--- src/rtl/fft_pkg.sv ---
// Shared types and arithmetic helpers for the R2^2 SDF FFT pipeline stages.
package fft_pkg;

    typedef enum logic [1:0] {
        IDLE  = 2'd0,
        FILL  = 2'd1,
        COMB  = 2'd2,
        FLUSH = 2'd3
    } state_t;

    localparam int WIDTH_DEF = 16;
    localparam int DELAY_DEF = 8;

    // Widest sample the helper supports; callers work in WIDTH+1 bits sign-extended to SAT_W+1.
    localparam int SAT_W = 32;

    // Reduce a WIDTH+1 bit add/sub result back to WIDTH bits: floor halving or clamping.
    function automatic logic signed [SAT_W-1:0] sat_scale(
        input logic signed [SAT_W:0] v,
        input int                    w,
        input logic                  scale
    );
        logic signed [SAT_W:0] hi;
        logic signed [SAT_W:0] lo;
        logic signed [SAT_W:0] r;
        hi = $signed({(SAT_W+1){1'b1}} >> (SAT_W + 2 - w));
        lo = ~hi;
        r  = v;
        if (scale) begin
            r = v >>> 1;
        end else if (v > hi) begin
            r = hi;
        end else if (v < lo) begin
            r = lo;
        end
        return r[SAT_W-1:0];
    endfunction

endpackage

--- src/rtl/bf2_addsub.sv ---
// Complex radix-2 add/sub: sum = a + b, diff = a - b, each part reduced back to WIDTH bits.
module bf2_addsub
    import fft_pkg::*;
#(
    parameter int WIDTH = WIDTH_DEF,
    parameter bit SCALE = 1'b1
) (
    input  logic signed [WIDTH-1:0] a_re,
    input  logic signed [WIDTH-1:0] a_im,
    input  logic signed [WIDTH-1:0] b_re,
    input  logic signed [WIDTH-1:0] b_im,
    output logic signed [WIDTH-1:0] sum_re,
    output logic signed [WIDTH-1:0] sum_im,
    output logic signed [WIDTH-1:0] diff_re,
    output logic signed [WIDTH-1:0] diff_im
);

    logic signed [WIDTH:0] s_re;
    logic signed [WIDTH:0] s_im;
    logic signed [WIDTH:0] d_re;
    logic signed [WIDTH:0] d_im;

    always_comb begin
        s_re = {a_re[WIDTH-1], a_re} + {b_re[WIDTH-1], b_re};
        s_im = {a_im[WIDTH-1], a_im} + {b_im[WIDTH-1], b_im};
        d_re = {a_re[WIDTH-1], a_re} - {b_re[WIDTH-1], b_re};
        d_im = {a_im[WIDTH-1], a_im} - {b_im[WIDTH-1], b_im};
    end

    assign sum_re  = WIDTH'(sat_scale((SAT_W+1)'(s_re), WIDTH, SCALE));
    assign sum_im  = WIDTH'(sat_scale((SAT_W+1)'(s_im), WIDTH, SCALE));
    assign diff_re = WIDTH'(sat_scale((SAT_W+1)'(d_re), WIDTH, SCALE));
    assign diff_im = WIDTH'(sat_scale((SAT_W+1)'(d_im), WIDTH, SCALE));

endmodule

--- src/rtl/sdf_bf2_stage.sv ---
// Radix-2 SDF butterfly stage: frame counter, feedback control and output register around
// an external delay line.
//
//  state | meaning
//  IDLE  | no frame in progress, delay line held clear
//  FILL  | first half: samples go into the delay line, pending differences drain out
//  COMB  | second half: sums go out, differences go into the delay line
//  FLUSH | no input: drain the pending differences, shift zeros in
module sdf_bf2_stage
    import fft_pkg::*;
#(
    parameter int WIDTH = WIDTH_DEF,
    parameter int DELAY = DELAY_DEF,
    parameter bit SCALE = 1'b1
) (
    input  logic                    clk,
    input  logic                    rst,
    input  logic signed [WIDTH-1:0] In_Re,
    input  logic signed [WIDTH-1:0] In_Im,
    input  logic                    In_Valid,
    output logic                    In_Ready,
    output logic signed [WIDTH-1:0] Dl_In_Re,
    output logic signed [WIDTH-1:0] Dl_In_Im,
    output logic                    Dl_Enable,
    input  logic signed [WIDTH-1:0] Dl_Out_Re,
    input  logic signed [WIDTH-1:0] Dl_Out_Im,
    output logic signed [WIDTH-1:0] Out_Re,
    output logic signed [WIDTH-1:0] Out_Im,
    output logic                    Out_Valid,
    output logic                    Frame_Err
);

    localparam int              CW         = $clog2(2 * DELAY);
    localparam logic [CW-1:0]   LAST_HALF  = CW'(DELAY - 1);
    localparam logic [CW-1:0]   LAST_FRAME = CW'(2 * DELAY - 1);

    state_t          state;
    logic [CW-1:0]   cnt;
    logic            pend;
    logic            accept;
    logic            boundary;

    logic signed [WIDTH-1:0] sum_re;
    logic signed [WIDTH-1:0] sum_im;
    logic signed [WIDTH-1:0] diff_re;
    logic signed [WIDTH-1:0] diff_im;

    bf2_addsub #(
        .WIDTH (WIDTH),
        .SCALE (SCALE)
    ) u_addsub (
        .a_re    (Dl_Out_Re),
        .a_im    (Dl_Out_Im),
        .b_re    (In_Re),
        .b_im    (In_Im),
        .sum_re  (sum_re),
        .sum_im  (sum_im),
        .diff_re (diff_re),
        .diff_im (diff_im)
    );

    assign In_Ready = (state != FLUSH);
    assign accept   = In_Valid & In_Ready;

    // COMB has just finished and no new frame follows: this cycle is the first flush cycle.
    assign boundary = (state == FILL) && (cnt == '0) && pend && !In_Valid;

    always_comb begin
        Dl_Enable = 1'b0;
        Dl_In_Re  = '0;
        Dl_In_Im  = '0;
        case (state)
            IDLE, FILL: begin
                if (accept) begin
                    Dl_Enable = 1'b1;
                    Dl_In_Re  = In_Re;
                    Dl_In_Im  = In_Im;
                end else if (boundary) begin
                    Dl_Enable = 1'b1;
                end
            end
            COMB: begin
                if (accept) begin
                    Dl_Enable = 1'b1;
                    Dl_In_Re  = diff_re;
                    Dl_In_Im  = diff_im;
                end
            end
            FLUSH: begin
                Dl_Enable = 1'b1;
            end
            default: begin
                Dl_Enable = 1'b0;
            end
        endcase
    end

    always_ff @(posedge clk) begin
        if (rst) begin
            state     <= IDLE;
            cnt       <= '0;
            pend      <= 1'b0;
            Out_Re    <= '0;
            Out_Im    <= '0;
            Out_Valid <= 1'b0;
            Frame_Err <= 1'b0;
        end else begin
            Out_Valid <= 1'b0;
            Frame_Err <= 1'b0;
            case (state)
                IDLE: begin
                    if (accept) begin
                        state <= FILL;
                        cnt   <= CW'(1);
                    end
                end
                FILL: begin
                    if (accept) begin
                        if (pend) begin
                            Out_Re    <= Dl_Out_Re;
                            Out_Im    <= Dl_Out_Im;
                            Out_Valid <= 1'b1;
                        end
                        cnt <= cnt + CW'(1);
                        if (cnt == LAST_HALF) begin
                            state <= COMB;
                            pend  <= 1'b0;
                        end
                    end else if (boundary) begin
                        Out_Re    <= Dl_Out_Re;
                        Out_Im    <= Dl_Out_Im;
                        Out_Valid <= 1'b1;
                        cnt       <= CW'(1);
                        state     <= FLUSH;
                    end else begin
                        state     <= IDLE;
                        cnt       <= '0;
                        pend      <= 1'b0;
                        Frame_Err <= 1'b1;
                    end
                end
                COMB: begin
                    if (accept) begin
                        Out_Re    <= sum_re;
                        Out_Im    <= sum_im;
                        Out_Valid <= 1'b1;
                        cnt       <= cnt + CW'(1);
                        if (cnt == LAST_FRAME) begin
                            state <= FILL;
                            pend  <= 1'b1;
                        end
                    end else begin
                        state     <= IDLE;
                        cnt       <= '0;
                        pend      <= 1'b0;
                        Frame_Err <= 1'b1;
                    end
                end
                FLUSH: begin
                    Out_Re    <= Dl_Out_Re;
                    Out_Im    <= Dl_Out_Im;
                    Out_Valid <= 1'b1;
                    if (cnt == LAST_HALF) begin
                        state <= IDLE;
                        cnt   <= '0;
                        pend  <= 1'b0;
                    end else begin
                        cnt <= cnt + CW'(1);
                    end
                end
                default: begin
                    state <= IDLE;
                    cnt   <= '0;
                    pend  <= 1'b0;
                end
            endcase
        end
    end

endmodule

--- config.mk ---
export PLATFORM = asap7
export DESIGN_NAME = sdf_bf2_stage
export DESIGN_NICKNAME = d
export VERILOG_FILES = /design/src/rtl/fft_pkg.sv /design/src/rtl/bf2_addsub.sv /design/src/rtl/sdf_bf2_stage.sv
export SDC_FILE = /design/constraint.sdc
export NUM_CORES = 1
export LEC_CHECK = 0
export BUFFER_PORTS_ARGS = -buffer_cell BUFx2_ASAP7_75t_R
export CAP_MARGIN = 10
export CORE_MARGIN = 1
export CORE_UTILIZATION = 57
export CORNER = BC
export CTS_CLUSTER_SIZE = 20
export DETAILED_ROUTE_END_ITERATION = 12
export GPL_ROUTABILITY_DRIVEN = 0
export PLACE_DENSITY = 0.83
export REMOVE_ABC_BUFFERS = 1
export SLEW_MARGIN = 40
export SYNTH_ARGS = -nofsm -noshare
export SYNTH_HDL_FRONTEND = slang
export SYNTH_HIERARCHICAL = 1
export SYNTH_MINIMUM_KEEP_SIZE = 0
export SYNTH_SLANG_ARGS = --single-unit
--- constraint.sdc ---
# times in ps, capacitances in fF
create_clock -name clk -period 410 [get_ports clk]
set_clock_uncertainty 20 [all_clocks]
set_input_delay 61.5 -clock clk [delete_from_list [all_inputs] [get_ports clk]]
set_output_delay 61.5 -clock clk [all_outputs]
set_load 2 [all_outputs]
==> flow_metrics.py, run 1 <==
metrics = {
    "cts": {
        "cts_buffer_depth": 2,
        "post_cts_resized": 0,
        "path_clk_slew_ps": 18,
        "clkSinkCount": 41,
        "cts_buffers": 5,
        "cts_setup_buffers": 0,
        "cts_root_buf": "BUFx4",
        "hold_buffers": 0,
        "cts_htree_levels": 2,
        "clk_latency_ps": 42,
        "tritoncts": "built",
    },
    "pwr": {
        "max-vdd-ir-drop_mv": 2.127,
        "swShare": 0.3389,
        "power.switching_w": 0.0002133,
        "clockPowerShare": 0.182,
        "internal_power_w": 0.0004161,
        "p_per_area_mw_per_mm2": 6865,
        "comb_power_share": 0.555,
        "power_frac_seq": 0.263,
        "leakagePower_nw": 65.35,
    },
    "finish": {
        "fin_nets": 900,
        "drive_gt1_frac": 0.4855,
        "antenna_cells": 0,
        "utilization": 0.6438,
        "area.growth.synth_to_final_pct": 10.78,
    },
    "setup_path": {
        "setup.worst_path.end_class": "primary output",
        "path_cells": "BUFx2 -> INVx1 -> AND2x2 -> OA22x2 -> AOI21x1 -> OA221x2 -> OR4x1 -> OA211x2 -> FAx1 -> AO32x1 -> BUFx2",
        "cp_max_fo": 6,
        "crit_required_ps": 329,
        "crit_type": "input port to primary output",
        "cpMaxStageDelayCell": "OA211x2",
        "slowest_delay_ps": 29,
        "cp_common_cell": "BUFx2",
        "critical_path.startpoint_type": "input port",
        "arrival_ps": 308,
    },
    "sta": {
        "slew_violations": 0,
        "tightestPinTransition_ps": 177.5,
        "post-route-period-util": 0.9493,
        "rsz0062_at_grt": "no",
        "slew_headroom": 0.4454,
        "hold_violations": 0,
        "final.min_clock_period_ps": 389.2,
        "setup-tns-final_ps": 0,
        "max_freq_mhz": 2569,
        "setup_viol": 0,
    },
    "yosys": {
        "synthTopCellsByArea": "DFFHQNx1, XNOR2x2, AO21x1",
        "yosys_warnings": 33,
        "async_reset_ff_frac": 0,
        "synthDistinctLibCells": 47,
        "syn_inst": 735,
        "avgSynthCellArea_sq_um": 0.1126,
        "synth_top_area_cell": "DFFHQNx1",
        "synth_top_area_share": 0.1444,
        "synth-seq-cells": 41,
        "synthesis.area_sq_um": 82.77,
        "ys.flop_type": "DFFHQNx1",
        "yosysSeqAreaShare": 0.1444,
    },
    "global_routing": {
        "grt_pass1_wl_um": 2961,
        "grt_pass1_vias": 6802,
        "gr-total-overflow": 0,
        "grt_max_degree": 46,
        "grt_usage": 0.1096,
    },
    "floorplan": {
        "dieWidth_um": 14.05,
        "die-height_um": 14.05,
        "core_area_sq_um": 142.4,
        "pin_count": 135,
        "die_area_sq_um": 197.4,
        "start_util": 0.5812,
        "rows": 44,
    },
    "detailed_routing": {
        "drc": 0,
        "viasPerCell": 7.617,
        "routed-wl-m4_um": 169,
        "ant_nets": 0,
        "wl_m3_um": 897,
        "wl_m2_um": 660,
        "drtIter0Drc": 154,
        "vias": 6962,
        "routed_wl_um": 1801,
        "firstDrtPassIters": 4,
        "wire_per_inst_um": 1.970,
    },
    "place": {
        "port_buffers": 134,
        "dp_hpwl_um": 1350,
    },
    "run": {
        "maxCapViolCount": 0,
    },
    "status": {
        "status": "finished, final reports clean",
    },
    "min_path": {
        "hp-class": "input port to flop",
    },
}
## registers in the layout, indices dropped and copies added, names as in the netlist
register,flops
Frame_Err,1
pend,1
Out_Valid,1
Out_Im,16
Out_Re,16
cnt,4
state,2
## area by class of cell
cell class / count / area [sq um]
inverter: 100 / 4.389
clock buffer: 8 / 1.050
sequential: 41 / 11.96
timing repair buffer: 138 / 10.12
tap: 88 / 2.566
multi-input combinational: 539 / 61.62
fill: 853 / 50.72
## final timing paths
| kind | from | to | slack [ps] | depth (start not counted) |
|---|---|---|---|---|
| max | In_Re[2] | Dl_In_Re[14] | 21 | 11 |
| min | rst | Out_Valid$_SDFF_PP0_ | 11 | 2 |
| max reg2reg | state[0]$_SDFFE_PP0P_ | Out_Im[13]$_SDFFE_PP0P_ | 115 | 4 |
| min reg2reg | pend$_SDFFE_PP0P_ | pend$_SDFFE_PP0P_ | 31 | 2 |
## stage by stage
stage	setup slack, ps	hold slack (ps)	std cells	area (sq um)	power (W)
2_1_floorplan	9.738	27.34	680	77.96	0.0004444
3_3_place_gp	27.03	29.60	906	90.64	0.0005152
3_5_place_dp	22.54	30.69	906	90.64	0.0005191
4_1_cts	21.81	11.19	914	91.69	0.0006299
5_1_grt	11.56	11.11	914	91.69	0.0006483
6_report	20.79	10.58	914	91.69	0.0006295
## worst max-delay path: cells and delay by family
family,cells,cell delay (ps)
fa+ha+maj,1,27
simple gates,2,45
buf+inv,3,54
compound gates,5,117
## power by group through the flow
stage	registers [W]	clock network [W]	logic (W)
finish	0.000166	0.000115	0.000349
global route	0.000166	0.000120	0.000362
CTS	0.000166	0.000115	0.000349
detailed placement	0.000172	0	0.000348
global placement	0.000171	0	0.000344
floorplan	0.000175	0	0.000269
## cell families (layout without fill, tap and decap cells)
family	count (synthesis)	after routing	share of synthesized area
AO/OA/AOI/OAI	219	219	0.2945
AND/OR/NAND/NOR	188	188	0.2049
buffers and inverters	155	246	0.1112
XOR/XNOR	80	80	0.1555
adder cells (fa/ha/maj)	52	52	0.08948
flip-flops	41	41	0.1444
## per-layer routing
layer | track usage | vias up | share of wire
M1 | - | 2745 | -
M2 | 0.2416 | 3673 | 0.37
M3 | 0.2340 | 451 | 0.50
M4 | 0.02813 | 93 | 0.094
M5 | 0.02513 | 0 | 0.041
M6 | 0 | 0 | 0
M7 | 0 | - | 0
## synthesized netlist by cell type (8+ instances only)
library cell,n
INVx1,99
AO21x1,67
XNOR2x2,58
OA211x2,45
MAJx2,44
AND3x1,43
DFFHQNx1,41
OR3x1,41
AO32x1,40
BUFx2,36
AND2x2,30
OA21x2,27
NAND2x1,26
XOR2x2,19
NOR2x1,17
OR2x2,16
AOI21x1,10
AO221x1,9
BUFx3,9
FAx1,8
## layout by cell type (no fill, tap or decap), types with 3 or more instances in the layout
cell type	netlist	final
AOI21x1	10	10
BUFx2	36	135
MAJx2	44	44
XOR2x2	19	19
NAND2x1	26	26
AND2x2	30	30
AO221x1	9	9
NOR2x1	17	17
OR2x4	3	3
OR3x1	41	41
OA21x2	27	27
AND3x1	43	43
OR2x2	16	16
XNOR2x2	58	58
OA211x2	45	45
FAx1	8	8
BUFx3	9	4
AO21x1	67	67
INVx1	99	99
AO32x1	40	40
OAI21x1	3	3
BUFx4	0	5
OR4x1	3	3
DFFHQNx1	41	41
AND4x1	3	3
No activity file was read; power rests on OpenSTA's default activity.
==> run 2, diff against run 1 <==
--- a/config.mk
+++ b/config.mk
@@ -7,13 +7,14 @@
 export LEC_CHECK = 0
 export BUFFER_PORTS_ARGS = -buffer_cell BUFx2_ASAP7_75t_R
 export CAP_MARGIN = 10
+export CELL_PAD_IN_SITES_DETAIL_PLACEMENT = 0
+export CELL_PAD_IN_SITES_GLOBAL_PLACEMENT = 2
 export CORE_MARGIN = 1
-export CORE_UTILIZATION = 57
+export CORE_UTILIZATION = 35
 export CORNER = BC
 export CTS_CLUSTER_SIZE = 20
 export DETAILED_ROUTE_END_ITERATION = 12
-export GPL_ROUTABILITY_DRIVEN = 0
-export PLACE_DENSITY = 0.83
+export PLACE_DENSITY = 0.84
 export REMOVE_ABC_BUFFERS = 1
 export SLEW_MARGIN = 40
 export SYNTH_ARGS = -nofsm -noshare
==> run 2 against run 1 <==
Against the previous run: largest power group unchanged; total power is 0.67% lower; sequential share of layout area decreased by 0.14 points; final area grew 1.1%; cell count rose by 3.1%; die area grew 53%; critical path depth stayed put; sequential cell count is the same; setup slack improved by 1.7 ps.
==> flow_metrics.py, run 2 (synthesis gave the netlist of run 1 again) <==
metrics = {
    "status": {
        "status": "finished, final reports clean",
    },
    "detailed_routing": {
        "vias": 6922,
        "drtIter0Drc": 161,
        "routed_wl_um": 1990,
        "wire_per_inst_um": 2.113,
        "viasPerCell": 7.348,
        "firstDrtPassIters": 4,
        "ant_nets": 0,
        "drc": 0,
    },
    "finish": {
        "seqCellArea_sq_um": 11.96,
        "fin_nets": 904,
        "multiInputGateArea_sq_um": 61.62,
        "layout_common_cells": "BUFx2, INVx1, AO21x1",
        "top_regs": "Out_Im: 16 flops, Out_Re: 16 flops, cnt: 4 flops",
        "antenna_cells": 0,
        "drive_gt1_frac": 0.4880,
        "final_common_cell": "BUFx2",
        "fillCellCount": 1304,
        "area.growth.synth_to_final_pct": 11.96,
    },
    "sta": {
        "setup_viol": 0,
        "post-route-period-util": 0.9451,
        "final.min_clock_period_ps": 387.5,
        "slew_violations": 0,
        "rsz0062_at_grt": "no",
        "setup-tns-final_ps": 0,
        "tightestPinTransition_ps": 166.8,
        "hold_violations": 0,
        "holdWs_ps": 9.447,
        "max_freq_mhz": 2581,
        "slew_headroom": 0.4787,
    },
    "pwr": {
        "p_per_area_mw_per_mm2": 6747,
        "leakagePower_nw": 65.72,
        "max-vdd-ir-drop_mv": 1.827,
    },
    "min_path": {
        "hp-class": "input port to flop",
        "hold_depth": 2,
        "hp-start": "rst",
        "min_to": "Out_Valid$_SDFF_PP0_",
    },
    "floorplan": {
        "die_area_sq_um": 302.0,
        "start_util": 0.3570,
        "pin_count": 135,
        "rows": 56,
        "core_area_sq_um": 231.9,
        "die-height_um": 17.38,
        "dieWidth_um": 17.38,
    },
    "setup_path": {
        "arrival_ps": 306,
        "crit_required_ps": 329,
        "crit_type": "input port to primary output",
        "regToRegEndpoint": "Out_Re[5]$_SDFFE_PP0P_",
        "critical_path.startpoint_type": "input port",
        "r2r-start": "state[0]$_SDFFE_PP0P_",
        "setup.worst_path.end_class": "primary output",
        "ff2ff_setup_slack_ps": 111,
        "r2r_cells": 5,
        "cp_max_fo": 6,
    },
    "cts": {
        "cts_htree_levels": 2,
        "tritoncts": "built",
        "clkSinkCount": 41,
        "cts_buffers": 5,
        "clk_latency_ps": 43,
        "post_cts_resized": 0,
        "cts_buffer_depth": 2,
        "cts_root_buf": "BUFx4",
        "hold_buffers": 0,
        "cts_setup_buffers": 0,
        "path_clk_slew_ps": 19,
    },
    "global_routing": {
        "grt_usage": 0.07642,
        "grt_max_degree": 42,
        "gr-total-overflow": 0,
        "grt_pass1_vias": 6290,
        "grt_pass1_wl_um": 3093,
    },
    "run": {
        "maxCapViolCount": 0,
    },
    "place": {
        "dp_hpwl_um": 1484,
        "port_buffers": 134,
        "gp_congestion": 0.5550,
    },
}
## run 2: per-layer routing
metal	up-vias	global-route usage	routed length [um]
M2	3816	0.1916	888
M7	-	0	0
M5	0	0.01477	60
M1	2754	-	-
M6	0	0	0
M3	275	0.1439	906
M4	77	0.02206	135
## run 2: layout make-up
cell class | count | area share
multi-input combinational | 539 | 0.6649
sequential | 41 | 0.1290
timing repair buffer | 142 | 0.1130
inverter | 100 | 0.04736
tap | 112 | 0.03524
clock buffer | 8 | 0.01054
## run 2: worst max-delay path by stage
stage | from | end | slack [ps] | cells past startpoint
floorplan | state[1]$_SDFFE_PP0P_ | Dl_In_Im[0] | 10 | 3
global placement | Dl_Out_Re[8] | Dl_In_Re[14] | 26 | 10
detailed placement | In_Re[2] | Dl_In_Re[14] | 24 | 11
CTS | In_Re[2] | Dl_In_Re[14] | 23 | 11
global route | In_Re[2] | Dl_In_Re[14] | 12 | 11
finish | In_Re[2] | Dl_In_Re[14] | 23 | 11
## run 2: power by group
group	switching [W]	internal, W	total (W)
logic	0.000160	0.000191	0.000351
registers	0.00000354	0.000160	0.000164
clock network	0.0000531	0.0000574	0.000110
total	0.000217	0.000409	0.000625
## run 2: worst max-delay path: stages
cell,delay [ps]
BUFx2,17
INVx1,20
AND2x2,18
OA22x2,20
AOI21x1,14
OA221x2,29
OR4x1,27
OA211x2,29
FAx1,27
AO32x1,24
BUFx2,16
## run 2: stage by stage
stage,util,cell area (sq um),power (W),cells,setup WS (ps)
floorplan,-,77.96,0.0004444,680,9.738
global placement,0.3954,91.69,0.0005218,934,25.58
detailed placement,0.3954,91.69,0.0005216,934,23.96
CTS,0.3996,92.67,0.0006289,942,22.99
global route,0.3996,92.67,0.0006461,942,12.26
finish,0.3996,92.67,0.0006252,942,22.53
